<file path="src/rtl/sprite_mixer.sv">
// Two-stage sprite mixer: per-pixel priority select across layers, then palette lookup.
// Optional build macro SPRITE_COLL_EN adds sticky per-layer collision flags.
module sprite_mixer #(
  parameter int LAYERS    = 4,
  parameter int SPR_DATAW = 4,
  parameter int COLRW     = 4,
  parameter int TRANS_IDX = 0
) (
  input  logic                          clk,
  input  logic                          rst,
  input  logic                          frame,
  input  logic                          de_in,
  input  logic [LAYERS*SPR_DATAW-1:0]   pix_in,
  input  logic [LAYERS-1:0]             drawing_in,
  input  logic [SPR_DATAW-1:0]          bg_idx,
  input  logic                          pal_we,
  input  logic [SPR_DATAW-1:0]          pal_addr,
  input  logic [3*COLRW-1:0]            pal_data,
  output logic [3*COLRW-1:0]            rgb_out,
  output logic                          de_out,
  output logic [$clog2(LAYERS):0]       hit_layer
`ifdef SPRITE_COLL_EN
  ,
  input  logic                          coll_clr,
  output logic [LAYERS-1:0]             collision
`endif
);

  localparam int HITW = $clog2(LAYERS) + 1;
  localparam int NPAL = 2 ** SPR_DATAW;
  localparam int RGBW = 3 * COLRW;

  logic [LAYERS-1:0]    opaque;
  logic [SPR_DATAW-1:0] s1_idx_d, s1_idx_q;
  logic [HITW-1:0]      s1_hit_d, s1_hit_q;
  logic                 s1_de_d, s1_de_q;
  logic [RGBW-1:0]      rgb_d, rgb_q;
  logic                 de_d, de_q;
  logic [HITW-1:0]      hit_d, hit_q;
  logic [RGBW-1:0]      pal_d [NPAL];
  logic [RGBW-1:0]      pal_q [NPAL];

  always_comb begin
    for (int k = 0; k < LAYERS; k++) begin
      opaque[k] = drawing_in[k] &&
                  (pix_in[k*SPR_DATAW +: SPR_DATAW] != SPR_DATAW'(TRANS_IDX));
    end
  end

  // NOTE: every variable gets a default before any conditional assignment,
  // otherwise synthesis infers a latch to hold the old value.
  always_comb begin
    s1_idx_d = bg_idx;
    s1_hit_d = HITW'(LAYERS);
    s1_de_d  = de_in;
    // Scan from the highest layer down so the lowest-numbered opaque layer wins.
    for (int k = LAYERS - 1; k >= 0; k--) begin
      if (opaque[k]) begin
        s1_idx_d = pix_in[k*SPR_DATAW +: SPR_DATAW];
        s1_hit_d = HITW'(k);
      end
    end
  end

  // Blank pixels output black and report the background layer.
  always_comb begin
    de_d  = s1_de_q;
    rgb_d = s1_de_q ? pal_q[s1_idx_q] : '0;
    hit_d = s1_de_q ? s1_hit_q : HITW'(LAYERS);
  end

  always_comb begin
    for (int i = 0; i < NPAL; i++) begin
      pal_d[i] = pal_q[i];
    end
    if (pal_we) begin
      pal_d[pal_addr] = pal_data;
    end
  end

  // NOTE: non-blocking assignments make every register sample the pre-edge
  // values, which is what gives the palette its read-old-on-write behaviour.
  always_ff @(posedge clk or posedge rst) begin
    if (rst) begin
      s1_idx_q <= '0;
      s1_hit_q <= HITW'(LAYERS);
      s1_de_q  <= 1'b0;
      rgb_q    <= '0;
      de_q     <= 1'b0;
      hit_q    <= HITW'(LAYERS);
    end else begin
      s1_idx_q <= s1_idx_d;
      s1_hit_q <= s1_hit_d;
      s1_de_q  <= s1_de_d;
      rgb_q    <= rgb_d;
      de_q     <= de_d;
      hit_q    <= hit_d;
    end
  end

  // NOTE: the palette is built from flops with a reset because it must read
  // back as zero after reset; a RAM macro could not be cleared this way.
  always_ff @(posedge clk or posedge rst) begin
    if (rst) begin
      for (int i = 0; i < NPAL; i++) begin
        pal_q[i] <= '0;
      end
    end else begin
      for (int i = 0; i < NPAL; i++) begin
        pal_q[i] <= pal_d[i];
      end
    end
  end

  assign rgb_out   = rgb_q;
  assign de_out    = de_q;
  assign hit_layer = hit_q;

`ifdef SPRITE_COLL_EN
  logic [LAYERS-1:0] coll_d, coll_q;
  logic              multi_hit;

  // Two or more opaque bits set: clearing the lowest leaves something behind.
  assign multi_hit = de_in && ((opaque & (opaque - 1'b1)) != '0);

  always_comb begin
    coll_d = (frame || coll_clr) ? '0 : coll_q;
    if (multi_hit) begin
      coll_d = coll_d | opaque;
    end
  end

  always_ff @(posedge clk or posedge rst) begin
    if (rst) begin
      coll_q <= '0;
    end else begin
      coll_q <= coll_d;
    end
  end

  assign collision = coll_q;
`else
  logic unused_frame;
  assign unused_frame = frame;
`endif

endmodule

</file>
<file path="config.mk">
export PLATFORM = ihp-sg13g2
export DESIGN_NAME = sprite_mixer
export DESIGN_NICKNAME = d
export VERILOG_FILES = /design/src/rtl/sprite_mixer.sv
export SDC_FILE = /design/constraint.sdc
export NUM_CORES = 1
export LEC_CHECK = 0
export ABC_CLOCK_PERIOD_IN_PS = 6200
export BUFFER_PORTS_ARGS = -buffer_cell sg13g2_buf_2
export CAP_MARGIN = 20
export CORE_MARGIN = 20
export CORE_UTILIZATION = 45
export DETAILED_ROUTE_END_ITERATION = 8
export HOLD_SLACK_MARGIN = 0.03
export SYNTH_ARGS = -nofsm -noshare
export SYNTH_HDL_FRONTEND = slang
export SYNTH_SLANG_ARGS = --single-unit
</file>
<file path="constraint.sdc">
create_clock -name clk -period 6.2 [get_ports clk]
set_input_delay 0.62 -clock clk [delete_from_list [all_inputs] [get_ports clk]]
set_output_delay 0.62 -clock clk [all_outputs]
set_load 0.05 [all_outputs]
</file>
==> metrics.txt, run 1 <==
Clk Latency, worst-skew pair 300 ps; depth of the CTS H-tree 2; Clock Tree Root buf_8; port buffer count 59; worst-path maximum fanout 8; fillers 2,000; post-route cell area 19,700 sq um; synth unique cells 31; critical path startpoint category input port; clock buffer depth 3; Placeable Area 39,200 sq um; FF+latch count, synth 216; Max Freq 0.516 GHz; DR WL/cell 43.4 microns; Req. time, crit path 6330 ps; area of the mapped netlist 17,900 sq um; period utilisation layout 0.312; Remaining DRCs 0; clock-pin transition on the worst setup and hold timing paths 30 ps; cells after synthesis 638; Slowest cell on crit path buf_1; area of the multi-input gates 6470 sq um; PD cells 200 nW/um^2; worst path cell trace buf_2 -> inv_1 -> buf_1 -> buf_1 -> buf_1 -> buf_1 -> buf_1 -> buf_1; Max Cap Viol 0; Iter 0 DRT Violations 241; TNS Setup 0 ps; hold_buf cts 0; post-synth top area share 0.590; R2R depth 6; Syn Area/Cell 28.1 sq um; status completed; final net count 805; Die Area 57,400 sq um; worst slack, placed 3940 ps; DRT Wirelength 33.0 mm; clock sinks 216; Antenna Diode Count 0; min-delay worst type reg -> reg; Setup-failing EPs final 0; Total GRT Usage 0.0756; most numerous cell in the Yosys netlist dfrbpq_1; DIE HEIGHT 240 microns; P_leak 1370 nW; pin count of the biggest net entering global routing 9; final hold violation count 0; Final WS setup 4260 ps; first-pass GRT wire length 49.8 mm; final slew viol count 0; Period minus WS final 1940 ps; Critical Path Max Stage Delay 240 ps; post-synth top area cell dfrbpq_1; vias per cell 7.44; die width 240 microns; Placement Rows 52; yosys warns 1; Arr. time, crit path 2060 ps; num ports 61; router iterations before antenna repair 4; proportion of synthesized chip area in sequential cells 0.590; Worst Hold Depth 1; vias in the first global route 6,271; CP most frequent cell buf_1; top cells by area, synth dfrbpq_1, mux2_1, mux4_1, buf_8, a22oi_1; Rel. slew slack 0.782; syn_nets 683; Hold WS 262 ps; total grt overflow 0; Cell Area, Placed 18,300 sq um; max-fanout violation count 0; Synth-to-Final Area Change 9.89%; CTS tree done; CP Class in -> async; remaining antenna violation count 0; Post-CTS Setup Inserts 0; unrepaired setup endpoints after global routing false; Synth Flop Type dfrbpq_1; Finished Core Util 0.503; Starting Density 0.458; share of layout cells above drive strength 1 0.154; Final HPWL DP 24.1 mm; most common library cells after synthesis dfrbpq_1, mux2_1, mux4_1; Worst Tran Pin Value 547 ps; gpl congestion 0.564; register area 10,600 sq um; n_taps 0; routed via count 5,649; CTS buffer count 32; Crit. End Element asynchronous set/reset pin; worst vdd ir 2.05 mV; clk_skew 5.45 ps; post-CTS sizing 0; initial antenna violation count 0
## final timing paths
check / startpoint / endpoint / slack (ps)
max: rst / rgb_out[0] / 4260
min: s1_hit_q[2] / hit_layer[2] / 260
max reg2reg: s1_idx_q[0] / rgb_out[0] / 4330
min reg2reg: s1_hit_q[2] / hit_layer[2] / 260
max in group clk: s1_idx_q[0] / rgb_out[0] / 4330
min in group asynchronous: rst / pal_q[178] / 550
## per-layer routing
layer	GRT usage	vias up	wire, microns
Metal1	-	2825	-
Metal4	0	0	418
Metal3	0.128	59	15500
Metal2	0.179	2765	17100
Metal5	0	-	0
## cell type report
class / instances / share of cell area
multi-input cells: 350 / 0.329
flip-flops and latches: 216 / 0.537
repair buffers: 155 / 0.0625
inverters: 5 / 0.00138
clock buffers: 33 / 0.0705
## critical path: cells and delay by family
| family | cells | cell delay (ps) |
|---|---|---|
| buffers and inverters | 8 | 1450 |
## metrics by stage
| stage | instances | power, mW |
|---|---|---|
| after detailed placement | 726 | 2.85 |
| after global placement | 726 | 2.82 |
| after CTS | 759 | 3.95 |
| final | 759 | 3.94 |
| after floorplan | 638 | 2.75 |
| after global routing | 759 | 4.04 |
## layout by cell type, fill, tap and decap left out
master,instances
a221oi_1,3
nor4_1,1
nand2b_2,3
nor2_2,12
nand2b_1,3
a21oi_1,7
inv_1,5
nor3_1,1
mux2_2,2
nand2_2,2
buf_8,5
buf_2,59
o21ai_1,9
nor3_2,4
a22oi_1,28
nand2_1,15
buf_16,28
and2_1,4
buf_1,96
nand3b_1,1
nor2b_1,3
nor4_2,1
or4_1,2
a21o_1,1
nor2_1,3
mux2_1,191
nor2b_2,1
mux4_1,48
dfrbpq_1,216
and3_1,2
nand3_1,3
## power breakdown
group	switching (mW)	total, mW	internal [mW]
sequential	0.106	2.38	2.28
clock	0.392	1.10	0.711
combinational	0.182	0.452	0.270
total	0.680	3.94	3.26
## kinds of logic (layout without fill, tap and decap cells)
| logic type | count (synthesis) | count (layout) | synth area share |
|---|---|---|---|
| AND/OR/NAND/NOR | 61 | 61 | 0.0352 |
| AO/OA/AOI/OAI | 48 | 48 | 0.0282 |
| flip-flops | 216 | 216 | 0.590 |
| buffers and inverters | 72 | 193 | 0.0488 |
| multiplexers | 241 | 241 | 0.298 |
## sequential cells by signal, summed over array words and instances (netlist names)
signal     cells
pal_q        192
rgb_out       12
s1_idx_q       4
hit_layer      3
s1_hit_q       3
de_d           1
de_out         1
Note: power is estimated with default switching activity, not from simulation.
==> run 2, diff against run 1 <==
--- a/config.mk
+++ b/config.mk
@@ -5,7 +5,7 @@
 export SDC_FILE = /design/constraint.sdc
 export NUM_CORES = 1
 export LEC_CHECK = 0
-export ABC_CLOCK_PERIOD_IN_PS = 6200
+export ABC_CLOCK_PERIOD_IN_PS = 1900
 export BUFFER_PORTS_ARGS = -buffer_cell sg13g2_buf_2
 export CAP_MARGIN = 20
 export CORE_MARGIN = 20
==> constraint.sdc (replaced) <==
create_clock -name clk -period 1.9 [get_ports clk]
set_input_delay 0.19 -clock clk [delete_from_list [all_inputs] [get_ports clk]]
set_output_delay 0.19 -clock clk [all_outputs]
set_load 0.05 [all_outputs]
==> metrics.txt, run 2 (same netlist as run 1, synthesis figures left out) <==
Critical Path Max Stage Delay 390 ps (+150 ps); Placeable Area 39,200 sq um (unchanged); hold wc startpoint drawing_in[0]; critical path startpoint category flop; P_leak 1360 nW (-1.2%); Total GRT Usage 0.0770 (+0.00136); final slew viol count 0 (unchanged); Worst Hold Depth 3 (+2); period utilisation layout 0.751; CP delay by family, top buffers and inverters; vias in the first global route 6,417 (+2.3%); Die Area 57,400 sq um (unchanged); Post-CTS Setup Inserts 0 (unchanged); first-pass GRT wire length 51.0 mm (+2.4%); DR WL/cell 43.1 microns (-0.77%); die width 240 microns (unchanged); Setup-failing EPs final 0 (unchanged); Period minus WS final 1430 ps; Sw Share 0.174 (+0.00105); Worst Tran Pin Value 389 ps (-157 ps); Largest Register pal_q; n_taps 0 (unchanged); Metal4 Routed Length 702 microns (+68%); max-fanout violation count 0 (unchanged); worst-path maximum fanout 8 (unchanged); PD cells 646 nW/um^2 (+220%); share of layout cells above drive strength 1 0.178 (+0.0237); router iterations before antenna repair 4 (unchanged); clock network power share 0.280 (about the same); post-CTS sizing 0 (unchanged); Req. time, crit path 2070 ps (-4260 ps); RR Startpoint s1_idx_q[0]; Remaining DRCs 0 (unchanged); initial antenna violation count 0 (unchanged); clk_skew 5.01 ps (-0.438 ps); Final HPWL DP 24.4 mm (+1.5%); Slowest cell on crit path dfrbpq_1; Arr. time, crit path 1600 ps (-460 ps); unrepaired setup endpoints after global routing false; min-delay worst type in -> reg; final std cells w/o fill 776 (+2.2%); Clock Tree Root buf_8; setup slack, reg-to-reg 470 ps (-3860 ps); Iter 0 DRT Violations 242 (+0.41%); TNS Setup 0 ps (unchanged); Buf/Inv on CP 2 (-6); DIE HEIGHT 240 microns (unchanged); DRT Wirelength 33.4 mm (+1.4%); depth of the CTS H-tree 2 (unchanged); clock buffer depth 3 (unchanged); CTS buffer count 32 (unchanged); Int Pwr 10.6 mW (+230%); routed via count 5,780 (+2.3%); r2r endpoint rgb_out[3]; Metal3 routed WL 15.7 mm (+1.6%); Max Cap Viol 0 (unchanged); Finished Core Util 0.510 (+0.00635); hold_buf cts 1 (+1); clock sinks 216 (unchanged); Antenna Diode Count 0 (unchanged); Final WS setup 473 ps (-3790 ps); final hold violation count 0 (unchanged); Largest register FFs 192 (unchanged); worst vdd ir 12.5 mV (+510%); Max Freq 0.701 GHz; num ports 61 (unchanged); Metal2 WL 17.0 mm (-0.38%); worst path cell trace buf_1 -> buf_2 -> mux4_1 -> a22oi_1 -> nand2_1; remaining antenna violation count 0 (unchanged); pin count of the biggest net entering global routing 9 (unchanged); CTS tree done; Synth-to-Final Area Change 11.3%; CP Class reg -> reg; Crit. End Element flop; most frequent cells in the layout dfrbpq_1, mux2_1, buf_1; Cell Area, Placed 18,500 sq um (+1.3%); worst slack, placed 442 ps (-3500 ps); R2R depth 5 (-1); register share of total power 0.604 (about the same); final net count 822 (+2.1%); placed insts 742 (+2.2%); Starting Density 0.458 (unchanged); commonest non-fill, non-tap cell in the layout dfrbpq_1; gpl congestion 0.574 (+1.8%); combinational share of power 0.116 (about the same); Rel. slew slack 0.845 (+0.0627); Placement Rows 52 (unchanged); CP Depth 5 (-3); vias per cell 7.45 (about the same); Switch Pwr 2.24 mW (+230%); total grt overflow 0 (unchanged); clock-pin transition on the worst setup and hold timing paths 30 ps (about the same); Clk Latency, worst-skew pair 300 ps (about the same); post-route cell area 19,900 sq um (+1.3%); hold endpoint s1_idx_q[3]; status completed; port buffer count 59 (unchanged)
==> run 2: cell types whose count changed in the layout (fill, tap and decap cells not counted), sizes merged <==
cell and delta:
buf +16, dlygate4sd3 +1
==> run 2: worst max path at each step <==
stage | from | to | slack, ps
finish | s1_idx_q[0] | rgb_out[3] | 470
global placement | pal_addr[0] | pal_q[21] | 480
detailed placement | pal_addr[0] | pal_q[19] | 440
global route | de_d | rgb_out[1] | 390
floorplan | rst | de_d | 550
CTS | s1_idx_q[2] | rgb_out[10] | 480
==> run 2: worst min-delay path, delay by kind of cell <==
| family | cells | cell delay [ps] |
|---|---|---|
| buffers and inverters | 1 | 60 |
| AO/OA/AOI/OAI | 1 | 50 |
| AND/OR/NAND/NOR | 1 | 40 |
==> run 2: per-layer routing <==
| layer | GRT usage | share of wire | vias up |
|---|---|---|---|
| Metal1 | - | - | 2851 |
| Metal2 | 0.184 | 0.51 | 2834 |
| Metal3 | 0.129 | 0.47 | 91 |
| Metal4 | 0.000453 | 0.021 | 4 |
| Metal5 | 0 | 0.00012 | - |
==> run 2: area by class of cell <==
cell class                      count  area, sq um
Clock buffer                       33         1390
Fill cell                        2011        19200
Inverter                            5         32.7
Multi-Input combinational cell    350         6470
Sequential cell                   216        10600
Timing Repair Buffer              172         1480
==> run 2: power by group through the flow <==
stage	combinational (mW)	clock (mW)	sequential (mW)
floorplan	1.11	0	7.78
global placement	1.45	0	7.77
detailed placement	1.49	0	7.83
CTS	1.50	3.62	7.78
global route	1.60	3.77	7.86
finish	1.49	3.61	7.78
==> run 2: metrics by stage <==
step | power [mW] | hold WS (ps)
2_1_floorplan | 8.89 | 222
3_3_place_gp | 9.22 | 251
3_5_place_dp | 9.31 | 255
4_1_cts | 12.9 | 56.6
5_1_grt | 13.2 | 63.0
6_report | 12.9 | 78.3
==> run 3, diff against run 2 <==
--- a/config.mk
+++ b/config.mk
@@ -5,13 +5,14 @@
 export SDC_FILE = /design/constraint.sdc
 export NUM_CORES = 1
 export LEC_CHECK = 0
-export ABC_CLOCK_PERIOD_IN_PS = 1900
+export ABC_CLOCK_PERIOD_IN_PS = 1300
 export BUFFER_PORTS_ARGS = -buffer_cell sg13g2_buf_2
 export CAP_MARGIN = 20
 export CORE_MARGIN = 20
 export CORE_UTILIZATION = 45
 export DETAILED_ROUTE_END_ITERATION = 8
 export HOLD_SLACK_MARGIN = 0.03
+export PLACE_DENSITY = 0.67
 export SYNTH_ARGS = -nofsm -noshare
 export SYNTH_HDL_FRONTEND = slang
 export SYNTH_SLANG_ARGS = --single-unit
==> constraint.sdc (replaced) <==
create_clock -name clk -period 1.3 [get_ports clk]
set_input_delay 0.13 -clock clk [delete_from_list [all_inputs] [get_ports clk]]
set_output_delay 0.13 -clock clk [all_outputs]
set_load 0.05 [all_outputs]
==> metrics.txt, run 3 (same netlist as run 1, synthesis figures left out) <==
status completed; DR WL/cell 41.4 microns (-3.9%); routed via count 5,880 (+1.7%); most frequent cells in the layout dfrbpq_1, mux2_1, buf_2; CP delay by family, top simple AND/OR/NAND/NOR gates; period utilisation layout 0.901 (+0.150); Critical Path Max Stage Delay 260 ps (-130 ps); commonest non-fill, non-tap cell in the layout dfrbpq_1; Placement Rows 52 (unchanged); Metal4 Routed Length 656 microns (-6.6%); min-delay worst type in -> reg; CTS tree done; die width 240 microns (unchanged); area of the multi-input gates 6470 sq um (unchanged); clock sinks 216 (unchanged); gpl congestion 0.598 (+4.2%); Placeable Area 39,200 sq um (unchanged); Iter 0 DRT Violations 297 (+23%); Metal3 routed WL 15.0 mm (-4.6%); Die Area 57,400 sq um (unchanged); Slowest cell on crit path buf_1; final std cells w/o fill 798 (+2.8%); CTS buffer count 32 (unchanged); placed insts 760 (+2.4%); Max Cap Viol 0 (unchanged); Crit. End Element flop; Period minus WS final 1170 ps (-256 ps); port buffer count 59 (unchanged); unrepaired setup endpoints after global routing false; num ports 61 (unchanged); first-pass GRT wire length 50.1 mm (-1.8%); Rel. slew slack 0.890 (+0.0454); worst-path maximum fanout 7 (-1); Synth-to-Final Area Change 13.6%; final hold violation count 0 (unchanged); share of layout cells above drive strength 1 0.214 (+0.0365); total grt overflow 0 (unchanged); Finished Core Util 0.520 (+0.0106); Clk Latency, worst-skew pair 300 ps (about the same); Total GRT Usage 0.0754 (-0.00160); fillers 1,961 (-2.5%); PD cells 925 nW/um^2 (+43%); Remaining DRCs 0 (unchanged); initial antenna violation count 0 (unchanged); Setup-failing EPs final 0 (unchanged); post-CTS sizing 0 (unchanged); max-fanout violation count 0 (unchanged); Req. time, crit path 1470 ps (-600 ps); Worst Tran Pin Value 275 ps (-114 ps); worst vdd ir 10.2 mV (-18%); Clock Tree Root buf_8; Largest register FFs 192 (unchanged); depth of the CTS H-tree 2 (unchanged); vias per cell 7.37 (-1.1%); critical path startpoint category flop; Max Freq 0.854 GHz (+22%); P_leak 1350 nW (-0.66%); register area 10,600 sq um (unchanged); n_taps 0 (unchanged); CP Class reg -> reg; Arr. time, crit path 1340 ps (-260 ps); vias in the first global route 6,478 (+0.95%); clock buffer depth 3 (unchanged); clk_skew 10.0 ps (+5.04 ps); Antenna Diode Count 0 (unchanged); Starting Density 0.458 (unchanged); clock-pin transition on the worst setup and hold timing paths 30 ps (about the same); Metal2 WL 17.4 mm (+2.3%); TNS Setup 0 ps (unchanged); Final HPWL DP 24.6 mm (+0.80%); final slew viol count 0 (unchanged); Largest Register pal_q; pin count of the biggest net entering global routing 9 (unchanged); Buf/Inv on CP 1 (-1); worst path cell trace nand2b_1 -> nor2_1 -> buf_1 -> a22oi_1 -> nand2_1; router iterations before antenna repair 4 (unchanged); remaining antenna violation count 0 (unchanged); final net count 844 (+2.7%); DRT Wirelength 33.1 mm (-1.2%); DIE HEIGHT 240 microns (unchanged)
run 3: cell count changes in the layout (fill, tap and decap cells not counted), sizes merged:
cell | previous run | this run
dlygate4sd3 | 1 | 5
buf | 204 | 222
run 3: power breakdown:
group | switching, mW | internal (mW)
clock | 1.84 | 3.39
sequential | 0.500 | 10.9
combinational | 0.897 | 1.35
total | 3.23 | 15.6
run 3: final timing paths:
path	to	slack, ps	depth (start not counted)	from
min in group asynchronous	pal_q[25]	190	3	rst
min reg2reg	hit_layer[1]	260	1	s1_hit_q[1]
max reg2reg	rgb_out[4]	130	5	de_d
min	pal_q[190]	50	2	pal_data[10]
max	rgb_out[4]	130	5	de_d
max in group asynchronous	pal_q[44]	720	5	rst
run 3: cell type report:
class                   count  area share
clock buffers              33      0.0682
inverters                   5     0.00160
multi-input cells         350       0.318
flip-flops and latches    216       0.520
repair buffers            194      0.0928
run 3: routing by layer:
layer,GRT usage,up-vias,part of all wire
Metal5,0,-,0.000091
Metal4,0.000907,4,0.020
Metal3,0.123,89,0.45
Metal2,0.185,2883,0.53
Metal1,-,2904,-
run 3: through the flow:
stage	worst slack (ps)	hold WS [ps]	cell area [sq um]	power, mW
4_1_cts	125	30.1	20300	18.9
5_1_grt	15.9	35.3	20400	19.3
3_3_place_gp	137	223	18900	13.5
6_report	129	48.3	20400	18.8
2_1_floorplan	13.2	162	17900	13.0
3_5_place_dp	118	224	18900	13.7
run 3: timing repair:
item,CTS,global route
endpoints found under the hold margin,4,1
hold buffers,4,1
setup buffers,0,0
